--- src/rtl/sysid_ext.sv ---
// -----------------------------------------------------------------------------
// sysid_ext
//
// Avalon-MM read/write system-ID slave. It returns a fixed ID word and a build
// timestamp, holds a software scratch register and publishes a capability
// word. When built with the optional counters it also provides:
//   - a free-running 64-bit cycle counter, read coherently through CYCLE_LO
//     (which snapshots the upper half) and CYCLE_HI,
//   - a seconds uptime counter driven by a CLK_FREQ_HZ prescaler,
//   - a CTRL word whose bit 0 clears all counter state.
//
// Optional feature macro: SYSID_EXT_COUNTERS_EN
//   defined   : cycle counter, prescaler, UPTIME_SEC, hi_shadow and CTRL clear
//               are built, CAPS bit 0 = 1.
//   undefined : none of that logic exists; words 4-6 read 0, CTRL writes are
//               ignored, CAPS bit 0 = 0.
//
// Register map (word address):
//   0 ID          RO  ID_VALUE
//   1 TIMESTAMP   RO  TIMESTAMP
//   2 SCRATCH     RW  byte-lane writes
//   3 CAPS        RO  {16'h5E1D, ADDR_W[7:0], 7'b0, counters_present}
//   4 UPTIME_SEC  RO  seconds since reset/clear
//   5 CYCLE_LO    RO  cycle[31:0]; latches cycle[63:32] into hi_shadow
//   6 CYCLE_HI    RO  hi_shadow
//   7 CTRL        WO  bit 0 (with byteenable[0]) clears the counters
//   8+            reads 0, writes ignored
//
// Handshake: the slave is always ready (no waitrequest). Every cycle in which
// read is high is one accepted read transfer; its response appears exactly one
// cycle later with readdatavalid high for that single cycle. Every cycle in
// which write is high is one accepted write, committed at that clock edge.
// readdata holds its previous value while readdatavalid is low. A reset
// sampled together with a read cancels that read's response.
//
// Ports:
//   clock          single clock for all logic
//   reset          synchronous, active-high reset
//   address        word address (ADDR_W bits, ADDR_W >= 3)
//   read / write   transfer strobes
//   writedata      write data
//   byteenable     write byte lanes
//   readdata       registered read data
//   readdatavalid  one-cycle response strobe
//
// Parameters: ID_VALUE, TIMESTAMP, CLK_FREQ_HZ (>= 2), ADDR_W (>= 3).
// -----------------------------------------------------------------------------
module sysid_ext #(
  parameter logic [31:0] ID_VALUE    = 32'h0000_0000,
  parameter logic [31:0] TIMESTAMP   = 32'd0,
  parameter int          CLK_FREQ_HZ = 50_000_000,
  parameter int          ADDR_W      = 3
) (
  input  logic              clock,
  input  logic              reset,
  input  logic [ADDR_W-1:0] address,
  input  logic              read,
  input  logic              write,
  input  logic [31:0]       writedata,
  input  logic [3:0]        byteenable,
  output logic [31:0]       readdata,
  output logic              readdatavalid
);

`ifdef SYSID_EXT_COUNTERS_EN
  localparam logic COUNTERS_PRESENT = 1'b1;
`else
  localparam logic COUNTERS_PRESENT = 1'b0;
`endif

  localparam logic [31:0] CAPS_VALUE =
    {16'h5E1D, 8'(ADDR_W), 7'd0, COUNTERS_PRESENT};

  localparam logic [2:0] W_ID     = 3'd0;
  localparam logic [2:0] W_TSTAMP = 3'd1;
  localparam logic [2:0] W_SCRATCH = 3'd2;
  localparam logic [2:0] W_CAPS   = 3'd3;
  localparam logic [2:0] W_UPTIME = 3'd4;
  localparam logic [2:0] W_CYC_LO = 3'd5;
  localparam logic [2:0] W_CYC_HI = 3'd6;
  localparam logic [2:0] W_CTRL   = 3'd7;

  // ---------------------------------------------------------------------------
  // Address decode. Only words 0-7 are mapped; anything wider than 3 bits with
  // a non-zero upper part is unmapped. Zero-extending to 32 bits keeps the
  // compare legal for ADDR_W = 3 where no upper bits exist.
  // ---------------------------------------------------------------------------
  logic [31:0] addr_ext;
  logic        in_map;
  logic [2:0]  word;

  assign addr_ext = 32'(address);
  assign in_map   = (addr_ext < 32'd8);
  assign word     = address[2:0];

  logic wr_scratch;
  assign wr_scratch = write && in_map && (word == W_SCRATCH);

  // ---------------------------------------------------------------------------
  // Scratch register
  // ---------------------------------------------------------------------------
  logic [31:0] scratch;

  always_ff @(posedge clock) begin
    if (reset) begin
      scratch <= '0;
    end else if (wr_scratch) begin
      for (int i = 0; i < 4; i++) begin
        if (byteenable[i]) scratch[8*i +: 8] <= writedata[8*i +: 8];
      end
    end
  end

`ifdef SYSID_EXT_COUNTERS_EN
  // ---------------------------------------------------------------------------
  // Counters. A CTRL clear and reset share one path so they have identical
  // effect on counter state; the clear takes priority over a same-cycle
  // prescaler terminal count and over a same-cycle hi_shadow capture.
  // ---------------------------------------------------------------------------
  localparam logic [31:0] PRESC_LAST = 32'(CLK_FREQ_HZ - 1);

  logic [63:0] cycle;
  logic [31:0] presc;
  logic [31:0] uptime;
  logic [31:0] hi_shadow;
  logic        ctrl_clear;
  logic        presc_tc;
  logic        rd_cyc_lo;

  assign ctrl_clear = write && in_map && (word == W_CTRL) &&
                      byteenable[0] && writedata[0];
  assign presc_tc   = (presc == PRESC_LAST);
  assign rd_cyc_lo  = read && in_map && (word == W_CYC_LO);

  always_ff @(posedge clock) begin
    if (reset || ctrl_clear) begin
      cycle     <= '0;
      presc     <= '0;
      uptime    <= '0;
      hi_shadow <= '0;
    end else begin
      cycle <= cycle + 64'd1;
      if (presc_tc) begin
        presc  <= '0;
        uptime <= uptime + 32'd1;
      end else begin
        presc  <= presc + 32'd1;
      end
      // Snapshot the upper half in the same cycle the lower half is returned,
      // so a later CYCLE_HI read pairs with this CYCLE_LO value.
      if (rd_cyc_lo) hi_shadow <= cycle[63:32];
    end
  end
`endif

  // ---------------------------------------------------------------------------
  // Read mux (combinational, pre-write values) and registered response
  // ---------------------------------------------------------------------------
  logic [31:0] rd_mux;

  always_comb begin
    rd_mux = '0;
    if (in_map) begin
      case (word)
        W_ID:      rd_mux = ID_VALUE;
        W_TSTAMP:  rd_mux = TIMESTAMP;
        W_SCRATCH: rd_mux = scratch;
        W_CAPS:    rd_mux = CAPS_VALUE;
`ifdef SYSID_EXT_COUNTERS_EN
        W_UPTIME:  rd_mux = uptime;
        W_CYC_LO:  rd_mux = cycle[31:0];
        W_CYC_HI:  rd_mux = hi_shadow;
`endif
        default:   rd_mux = '0;
      endcase
    end
  end

  always_ff @(posedge clock) begin
    if (reset) begin
      readdata      <= '0;
      readdatavalid <= 1'b0;
    end else begin
      readdatavalid <= read;
      if (read) readdata <= rd_mux;
    end
  end

endmodule

--- config.mk ---
export PLATFORM = asap7
export DESIGN_NAME = sysid_ext
export DESIGN_NICKNAME = d
export VERILOG_FILES = /design/src/rtl/sysid_ext.sv
export SDC_FILE = /design/constraint.sdc
export NUM_CORES = 1
export LEC_CHECK = 0
export CAP_MARGIN = 30
export CORE_MARGIN = 1
export CORE_UTILIZATION = 57
export CORNER = BC
export CTS_CLUSTER_SIZE = 8
export DETAILED_ROUTE_END_ITERATION = 8
export DONT_BUFFER_PORTS = 1
export GPL_TIMING_DRIVEN = 0
export PLACE_DENSITY = 0.85
export SYNTH_ARGS = -nofsm -noshare
export SYNTH_HDL_FRONTEND = slang
export SYNTH_SLANG_ARGS = --single-unit
--- constraint.sdc ---
# times in ps, capacitances in fF
create_clock -name clock -period 237 [get_ports clock]
set_clock_uncertainty 15 [all_clocks]
set_input_delay 23.7 -clock clock [delete_from_list [all_inputs] [get_ports clock]]
set_output_delay 23.7 -clock clock [all_outputs]
set_load 5 [all_outputs]
==> impl_metrics.py, run 1 <==
metrics = {
    "synth": {
        "syn_area_um2": 39.47,
        "syn_avg_cell_area_um2": 0.1303,
        "synth_cells": 303,
        "synth_seq_cells": 65,
        "yosysSeqAreaShare_pct": 48.02,
        "yosys_warnings": 1,
        "yosysUniqueCellTypes": 18,
        "syn-num-nets": 346,
    },
    "power": {
        "ir_worst_vdd_mv": 4.018,
        "powerDensity_nw_per_um2": 15070,
        "p_leak_nw": 31.20,
    },
    "final_layout": {
        "design_area_um2": 50.46,
        "syn_to_final_growth_pct": 27.85,
        "final_cell_mix": "BUFx2 (136), DFFHQNx1 (65), NAND2x1 (52)",
        "diodes": 0,
        "final_nets": 466,
        "final_common_cell": "BUFx2",
        "layout-drive-gt1-share_pct": 46.14,
    },
    "sta": {
        "fin_crit_ps": 149.3,
        "setup_viol": 0,
        "rsz0062_at_grt": "no",
        "tns_ps": 0,
        "setup_ws_ps": 87.71,
        "min_period_over_period_pct": 62.99,
        "relSlewSlack_pct": 84.85,
        "worst-slew-pin-transition_ps": 48.49,
        "final_hold_viol_count": 0,
        "clock.fmax_mhz": 6698,
        "slew_violations": 0,
    },
    "die": {
        "fp-row-count": 30,
        "initial_core_util_pct": 58.98,
        "coreArea_um2": 66.92,
        "die_y_um": 10.32,
        "die_w_um": 10.32,
        "dieArea_um2": 106.5,
        "ios": 76,
    },
    "global_route": {
        "use_m3_pct": 18.62,
        "groute.layer.m2.usage_pct": 21.68,
        "m4_usage_pct": 4.079,
        "grtUsageTotal_pct": 10.04,
        "grt_max_degree": 11,
        "globalRoute.busiestLayer": "M2",
        "grt_pass1_wl_um": 1374,
        "globalRoute.totalOverflow": 0,
        "grt_pass1_vias": 3080,
    },
    "clock_network": {
        "cts_sinks": 65,
        "clk_pin_slew_ps": 24,
        "cts_buffer_depth": 2,
        "clockRootBuffer": "BUFx2",
        "cts_htree_levels": 3,
        "cts_tree": "built",
        "numCtsBuffers": 9,
        "post_cts_resized": 0,
        "clk_latency_ps": 45,
    },
    "setup_path": {
        "cp_num_buf_inv": 1,
        "cp.required_ps": 198,
        "worstPathCellList": "INVx1",
        "crit_path_end_kind": "primary output",
        "critPathTopFamily": "flip-flops",
        "worstPathMaxFanout": 2,
        "worstSetupPathType": "reg2out",
        "cp-startpoint": "readdata[24]",
        "cpPeakStageDelay_ps": 42,
        "cp_slowest_cell": "DFFHQNx1",
        "worstSetupStartpointType": "flip-flop",
        "reg2reg_from": "scratch[31]",
        "worstPathArrival_ps": 111,
    },
    "detailed_routing": {
        "drt_iter0_drc": 51,
        "wl_per_cell_um": 1.805,
        "drc": 0,
        "drt-total-wl_um": 879,
        "num_vias": 3127,
        "dr.pass1.iters": 3,
        "routed_via_density": 6.421,
        "detail-route-antenna-nets": 0,
    },
    "place": {
        "io_buffer_count": 0,
        "place_area_um2": 41.22,
        "gp_congestion": 0.5325,
        "place_ws_ps": 71.72,
        "hpwl_um": 539.7,
    },
    "worst_hold_path": {
        "min_path_type": "in2reg",
        "hp-start": "read",
    },
    "outcome": {
        "status": "complete, no violations",
    },
    "run": {
        "max_cap_viol_count": 0,
    },
}
## registers in the layout, indices dropped and copies added, names as in the netlist
register,cells
readdata,32
scratch,32
readdatavalid,1
## where the power goes
| part | switching (mW) | internal [mW] | total (mW) |
|---|---|---|---|
| sequential | 0.00467 | 0.420 | 0.425 |
| combinational | 0.0418 | 0.0425 | 0.0843 |
| clock | 0.147 | 0.104 | 0.251 |
| total | 0.194 | 0.566 | 0.760 |
## cell families (layout without fill, tap and decap cells)
group	after synthesis	in the layout	share of synthesized area (%)
simple gates	113	113	26.15
compound gates	54	54	15.11
buf+inv	71	195	10.71
flops	65	65	48.02
## worst min-delay path, cell delays in order
cell and delay [ps]:
BUFx2 11, BUFx6f 12, OR3x1 11, NAND2x1 5, BUFx2 12
## area by class of cell
class	count	area, um2
repair buffers	109	7.946
plain buffers	27	2.304
fillers	308	16.46
clock buffers	13	1.152
multi-input cells	167	16.29
flip-flops and latches	65	18.95
well taps	60	1.750
inverters	44	1.925
clock inverters	2	0.1458
## through the flow
stage | util, % | std cells | total power, mW | hold slack, ps
CTS | 74.53 | 479 | 0.7514 | -5.338
floorplan | - | 303 | 0.4869 | 14.99
global placement | 61.59 | 363 | 0.4918 | 16.71
finish | 75.40 | 487 | 0.7602 | 1.903
detailed placement | 61.59 | 363 | 0.4925 | 16.87
global route | 75.40 | 487 | 0.7736 | 0.4113
## timing repair
| item | 4_1_cts | 5_1_grt |
|---|---|---|
| endpoints found under the setup margin | 0 | 0 |
| hold buffers | 101 | 8 |
| hold endpoints to repair | 65 | 8 |
| setup buffers | 0 | 0 |
## worst paths after layout
path                            cells after the start  slack (ps)           end
worst min register to register                      2          29  readdata[10]
worst max register to register                      4         112  readdata[31]
worst max-delay path                                1          88  readdata[24]
worst min-delay path                                5           2  readdata[31]
## per-layer routing
| layer | share of wire (%) | vias up | wire length, um |
|---|---|---|---|
| M5 | 7.2 | 0 | 63 |
| M6 | 0 | 0 | 0 |
| M4 | 11 | 63 | 94 |
| M7 | 0 | - | 0 |
| M1 | - | 1241 | - |
| M3 | 46 | 208 | 401 |
| M2 | 36 | 1615 | 319 |
## synth_stat cells, drive strengths merged
| cell | count | area (um2) |
|---|---|---|
| DFFHQN | 65 | 18.95 |
| OR3 | 22 | 1.939 |
| NOR2 | 1 | 0.08748 |
| OA211 | 31 | 3.616 |
| OR5 | 4 | 0.4666 |
| OR2 | 11 | 0.9623 |
| NAND2 | 52 | 4.549 |
| AND2 | 2 | 0.1750 |
| INV | 44 | 1.925 |
| BUF | 27 | 2.304 |
| AO21 | 11 | 0.9623 |
| AOI21 | 11 | 1.283 |
| OA21 | 1 | 0.1021 |
| OR4 | 21 | 2.143 |
(Power assumes the default switching activity.)
==> run 2: changes to the inputs <==
--- a/config.mk
+++ b/config.mk
@@ -7,13 +7,13 @@
 export LEC_CHECK = 0
 export CAP_MARGIN = 30
 export CORE_MARGIN = 1
-export CORE_UTILIZATION = 57
+export CORE_UTILIZATION = 56
 export CORNER = BC
 export CTS_CLUSTER_SIZE = 8
 export DETAILED_ROUTE_END_ITERATION = 8
 export DONT_BUFFER_PORTS = 1
 export GPL_TIMING_DRIVEN = 0
-export PLACE_DENSITY = 0.85
+export PLACE_DENSITY = 0.87
 export SYNTH_ARGS = -nofsm -noshare
 export SYNTH_HDL_FRONTEND = slang
 export SYNTH_SLANG_ARGS = --single-unit
==> constraint.sdc (replaced) <==
# times in ps, capacitances in fF
create_clock -name clock -period 135 [get_ports clock]
set_clock_uncertainty 15 [all_clocks]
set_input_delay 13.5 -clock clock [delete_from_list [all_inputs] [get_ports clock]]
set_output_delay 13.5 -clock clock [all_outputs]
set_load 5 [all_outputs]
==> run 2 against run 1 <==
Net effect:
- the flow now finishes with violations (negative setup slack)
- critical path depth unchanged
- clock power grew to 2.7 times the previous value
- largest power group unchanged
- flip-flop and latch count stayed put
- final cell count increased by 8.6%
- non-clock buffer count grew 41
- sequential power up 76%
- largest cell class unchanged
==> impl_metrics.py, run 2 (synthesis results as in run 1) <==
metrics = {
    "detailed_routing": {
        "drc": 0,
        "dr.pass1.iters": 3,
        "routed_via_density": 6.314,
        "detail-route-antenna-nets": 0,
        "drt-m2-wl_um": 313,
        "route.m4.wl_um": 104,
        "wl_m3_um": 488,
        "drt-total-wl_um": 953,
        "drt_iter0_drc": 67,
        "wl_per_cell_um": 1.802,
        "num_vias": 3340,
    },
    "global_route": {
        "globalRoute.totalOverflow": 0,
        "grt_pass1_wl_um": 1386,
        "grt_max_degree": 12,
        "grtUsageTotal_pct": 9.982,
        "grt_pass1_vias": 3041,
    },
    "outcome": {
        "status": "finished with violations",
        "violations": "negative setup slack",
    },
    "worst_hold_path": {
        "min_path_type": "in2reg",
        "holdPathStages": 5,
        "min_to": "readdata[31]",
        "hp-start": "reset",
    },
    "setup_path": {
        "worstSetupPathType": "reg2out",
        "cp.required_ps": 107,
        "worstPathMaxFanout": 2,
        "cpPeakStageDelay_ps": 45,
        "reg2reg_to": "readdata[1]",
        "critPathTopFamily": "flip-flops",
        "worstPathArrival_ps": 107,
        "cp_slowest_cell": "DFFHQNx1",
        "worstSetupStartpointType": "flip-flop",
        "cp_num_buf_inv": 1,
        "reg2reg_from": "readdata[1]",
        "crit_path_end_kind": "primary output",
        "r2r_cells": 4,
        "worstPathCellList": "INVx2",
        "reg2reg_slack_ps": 11,
    },
    "clock_network": {
        "numCtsBuffers": 9,
        "cts_htree_levels": 3,
        "cts_sinks": 65,
        "cts_buffer_depth": 2,
        "clk_pin_slew_ps": 25,
        "cts_tree": "built",
        "clk_latency_ps": 45,
        "clockRootBuffer": "BUFx2",
    },
    "die": {
        "initial_core_util_pct": 58.59,
        "fp-row-count": 30,
        "coreArea_um2": 67.36,
        "dieArea_um2": 108.1,
        "die_w_um": 10.40,
        "ios": 76,
        "die_y_um": 10.40,
    },
    "final_layout": {
        "final_nets": 507,
        "syn_to_final_growth_pct": 41.23,
        "fill_cells": 249,
        "diodes": 0,
        "layout-drive-gt1-share_pct": 59.49,
        "top_regs": "readdata (32), scratch (32), readdatavalid (1)",
        "final_cell_mix": "BUFx2 (170), DFFHQNx1 (65), NAND2x1 (52)",
        "final_util_pct": 82.75,
        "final_common_cell": "BUFx2",
    },
    "sta": {
        "relSlewSlack_pct": 84.60,
        "worst-slew-pin-transition_ps": 49.28,
        "slew_violations": 0,
        "setup_ws_ps": -0.2570,
        "min_period_over_period_pct": 100.2,
        "setup_viol": 1,
        "fin_crit_ps": 135.3,
        "clock.fmax_mhz": 7393,
        "tns_ps": -0.2570,
        "rsz0062_at_grt": "yes",
        "final_hold_viol_count": 0,
    },
    "power": {
        "p_leak_nw": 36.73,
        "ir_worst_vdd_mv": 9.217,
        "powerDensity_nw_per_um2": 28790,
    },
    "place": {
        "io_buffer_count": 0,
        "hpwl_um": 532.3,
        "gp_congestion": 0.5459,
    },
    "run": {
        "max_cap_viol_count": 0,
    },
}
[run 2: repair_timing]
item                                    CTS  global route
pin swaps                                 0             1
hold endpoints to repair                 65            23
endpoints found under the setup margin   32            45
setup buffers                             0             4
hold buffers                            102            46
gates resized for setup                  32             1
[run 2: per-stage QoR]
step | power [mW] | cell area (um2) | hold WS [ps] | setup slack, ps | instances
4_1_cts | 1.565 | 52.17 | -16.80 | 0.07162 | 481
6_report | 1.605 | 55.74 | 2.042 | -0.2570 | 529
2_1_floorplan | 0.8601 | 40.30 | 4.790 | -6.677 | 303
5_1_grt | 1.631 | 55.74 | 3.492 | -4.796 | 529
3_5_place_dp | 0.8706 | 42.05 | 6.360 | -15.17 | 363
3_3_place_gp | 0.8694 | 42.05 | 6.306 | -14.25 | 363
[run 2: worst max path at each step]
| stage | startpoint | endpoint | slack [ps] | depth (start not counted) |
|---|---|---|---|---|
| final | readdata[8] | readdata[8] | -0.3 | 1 |
| after global routing | readdata[12] | readdata[12] | -5 | 1 |
| after CTS | readdata[8] | readdata[8] | 0.07 | 1 |
| after detailed placement | byteenable[2] | scratch[16] | -15 | 6 |
| after global placement | byteenable[2] | scratch[16] | -14 | 6 |
| after floorplan | byteenable[2] | scratch[17] | -7 | 6 |
[run 2: layer usage]
| metal | GRT usage [%] | share of wire [%] |
|---|---|---|
| M2 | 20.62 | 33 |
| M3 | 20.43 | 51 |
| M4 | 3.289 | 11 |
| M5 | 4.266 | 4.8 |
| M6 | 0 | 0 |
| M7 | 0 | 0 |
[run 2: final cells by class]
class                   count  area (um2)  share of cell area, %
plain buffers              27       2.843                  5.101
flip-flops and latches     65       18.95                  34.00
multi-input cells         167       16.29                  29.22
inverters                  44       2.697                  4.839
clock inverters             1     0.07290                 0.1308
clock buffers              15       2.143                  3.845
repair buffers            150       10.99                  19.72
well taps                  60       1.750                  3.139
[run 2: where the power goes]
group	switching, mW	internal [mW]	total, mW
sequential	0.00885	0.737	0.746
combinational	0.0813	0.0963	0.178
clock	0.273	0.407	0.681
total	0.364	1.24	1.60
==> run 3: changes to the inputs <==
--- a/config.mk
+++ b/config.mk
@@ -5,15 +5,16 @@
 export SDC_FILE = /design/constraint.sdc
 export NUM_CORES = 1
 export LEC_CHECK = 0
+export ABC_AREA = 1
 export CAP_MARGIN = 30
 export CORE_MARGIN = 1
-export CORE_UTILIZATION = 56
+export CORE_UTILIZATION = 57
 export CORNER = BC
 export CTS_CLUSTER_SIZE = 8
 export DETAILED_ROUTE_END_ITERATION = 8
 export DONT_BUFFER_PORTS = 1
 export GPL_TIMING_DRIVEN = 0
-export PLACE_DENSITY = 0.87
+export PLACE_DENSITY = 0.88
 export SYNTH_ARGS = -nofsm -noshare
 export SYNTH_HDL_FRONTEND = slang
 export SYNTH_SLANG_ARGS = --single-unit
==> run 3 against run 2 <==
Net effect:
- the run still ends with negative setup slack unresolved
- fmax down 1.4%
- total power fell by 0.37%
- synthesized cell count rose by 22%
- routed wire length rose by 25%
- die area rose by 20%
- count of clock-buffer cells in the layout shrank 1
- via count up 18%
- utilization down 3.8 points
- flip-flop and latch count unchanged
- critical path type unchanged
- critical endpoint is now readdata[1]
==> impl_metrics.py, run 3 <==
metrics = {
    "sta": {
        "rsz0062_at_grt": "yes",
        "setup_ws_ps": -2.217,
        "holdWs_ps": 2.782,
        "setup_viol": 4,
        "tns_ps": -5.717,
        "slew_violations": 0,
        "clock.fmax_mhz": 7288,
        "final_hold_viol_count": 0,
        "relSlewSlack_pct": 76.84,
        "min_period_over_period_pct": 101.6,
        "fin_crit_ps": 137.2,
        "worst-slew-pin-transition_ps": 74.10,
    },
    "setup_path": {
        "crit_cells": 1,
        "reg2reg_slack_ps": 9,
        "worstSetupPathType": "reg2out",
        "r2r_cells": 5,
        "worstPathMaxFanout": 2,
        "reg2reg_from": "scratch[8]",
        "critPathTopFamily": "flip-flops",
        "crit_path_end_kind": "primary output",
        "worstPathCellList": "INVx2",
        "worstPathArrival_ps": 109,
        "cp.required_ps": 107,
        "cpPeakStageDelay_ps": 43,
        "worstSetupStartpointType": "flip-flop",
        "cp_num_buf_inv": 1,
        "cp_slowest_cell": "DFFHQNx1",
        "reg2reg_to": "readdata[8]",
    },
    "clock_network": {
        "cts_htree_levels": 3,
        "clk_pin_slew_ps": 28,
        "cts_buffer_depth": 2,
        "cts_setup_buffers": 0,
        "clk_latency_ps": 48,
        "cts_tree": "built",
        "numCtsBuffers": 9,
        "clockRootBuffer": "BUFx2",
        "cts_sinks": 65,
    },
    "final_layout": {
        "syn_to_final_growth_pct": 34.24,
        "final_cell_mix": "BUFx2 (198), DFFHQNx1 (65), AOI21x1 (64)",
        "fill_cells": 318,
        "stdcell_count": 628,
        "final_nets": 598,
        "diodes": 0,
        "top_regs": "readdata (32), scratch (32), readdatavalid (1)",
        "final_common_cell": "BUFx2",
        "layout-drive-gt1-share_pct": 46.43,
    },
    "place": {
        "hpwl_um": 647.8,
        "placedCellCount": 437,
        "io_buffer_count": 0,
        "gp_congestion": 0.5294,
        "place_ws_ps": 2.866,
    },
    "die": {
        "dieArea_um2": 130.1,
        "coreArea_um2": 85.76,
        "initial_core_util_pct": 58.84,
        "fp-row-count": 34,
        "ios": 76,
        "die_y_um": 11.41,
        "die_w_um": 11.41,
    },
    "detailed_routing": {
        "wl_per_cell_um": 1.901,
        "drt-total-wl_um": 1194,
        "dr.pass1.iters": 4,
        "num_vias": 3955,
        "detail-route-antenna-nets": 0,
        "route.m4.wl_um": 128,
        "wl_m3_um": 576,
        "drt_iter0_drc": 95,
        "drt-m2-wl_um": 430,
        "routed_via_density": 6.298,
        "drc": 0,
    },
    "synth": {
        "yosys_warnings": 1,
        "synth_cells": 369,
        "yosysUniqueCellTypes": 15,
        "yosysSeqAreaShare_pct": 37.56,
        "syn-num-nets": 412,
        "synthFlopType": "DFFHQNx1",
        "yosysTopAreaCellShare_pct": 37.56,
        "synth_common_cells": "INVx1 (72), DFFHQNx1 (65), AOI21x1 (64), NAND3x1 (53), OAI21x1 (43)",
        "postSynth.asyncResetShare_pct": 0,
        "yosys.cell_count.top_type": "INVx1",
        "yosys.area.top_type": "DFFHQNx1",
        "synth_seq_cells": 65,
        "synthTopCellsByArea": "DFFHQNx1 (38%), NAND3x1 (17%), AOI21x1 (15%), OAI21x1 (9.9%), INVx1 (6.2%)",
        "syn_area_um2": 50.46,
        "syn_avg_cell_area_um2": 0.1368,
    },
    "power": {
        "seqPwrFrac_pct": 46.0,
        "totalPowerFinal_mw": 1.599,
        "ir_worst_vdd_mv": 10.14,
        "switching_share_pct": 26.45,
        "powerDensity_nw_per_um2": 23600,
        "p_switching_mw": 0.4228,
        "clockPowerShare_pct": 40.3,
        "p_int_mw": 1.176,
        "p_leak_nw": 45.97,
        "combPwrFrac_pct": 13.7,
    },
    "outcome": {
        "status": "finished with violations",
        "violations": "negative setup slack",
    },
    "worst_hold_path": {
        "hp-start": "writedata[20]",
        "min_to": "scratch[20]",
        "min_path_type": "in2reg",
        "holdPathStages": 6,
    },
    "global_route": {
        "grt_max_degree": 12,
        "grt_pass1_vias": 3391,
        "grt_pass1_wl_um": 1588,
        "globalRoute.totalOverflow": 0,
        "grtUsageTotal_pct": 9.379,
    },
    "run": {
        "max_cap_viol_count": 0,
    },
}
==> run 3: cells by family after synthesis <==
| kind of cell | Yosys count | synth area share, % |
|---|---|---|
| AO/OA/AOI/OAI | 107 | 24.73 |
| flip-flops | 65 | 37.56 |
| AND/OR/NAND/NOR | 94 | 24.53 |
| buffers and inverters | 103 | 13.18 |
==> run 3: timing repair <==
action	4_1_cts	5_1_grt
resized for setup	16	17
hold endpoints to repair	63	62
endpoints found under the setup margin	16	33
hold buffers	102	73
==> run 3: per-stage QoR <==
| stage | area, um2 | utilization [%] |
|---|---|---|
| 6_report | 67.74 | 78.99 |
| 2_1_floorplan | 50.46 | - |
| 4_1_cts | 62.17 | 72.49 |
| 3_3_place_gp | 52.44 | 61.15 |
| 5_1_grt | 67.74 | 78.99 |
| 3_5_place_dp | 52.44 | 61.15 |
==> run 3: area by class of cell <==
cell class / instances / area, um2 / area share (%)
buffer: 29 / 3.353 / 4.950
timing repair buffer: 175 / 12.76 / 18.83
multi-input combinational: 201 / 24.86 / 36.70
sequential: 65 / 18.95 / 27.98
inverter: 74 / 3.776 / 5.575
clock buffer: 14 / 1.910 / 2.820
clock inverter: 2 / 0.1458 / 0.2152
tap: 68 / 1.983 / 2.927
==> run 3: power by group through the flow <==
stage	registers (mW)	clock network, mW	logic (mW)
3_5_place_dp	0.764	0	0.147
6_report	0.735	0.644	0.220
2_1_floorplan	0.764	0	0.136
3_3_place_gp	0.764	0	0.145
5_1_grt	0.736	0.666	0.227
4_1_cts	0.734	0.631	0.185
==> run 3: worst max-delay path by stage <==
stage                 start           end  slack, ps
2_1_floorplan    address[0]   scratch[21]         10
3_3_place_gp     address[2]    scratch[3]          5
3_5_place_dp     address[2]    scratch[2]          3
4_1_cts        readdata[20]  readdata[20]       0.04
5_1_grt         readdata[0]   readdata[0]         -7
6_report        readdata[1]   readdata[1]         -2
==> run 3: metal layers <==
layer	share of wire, %	track usage [%]	up-vias
M7	0	0	-
M6	0.084	0	0
M5	4.8	3.949	2
M4	11	3.487	63
M3	48	17.98	287
M2	36	20.61	2064
M1	-	-	1539
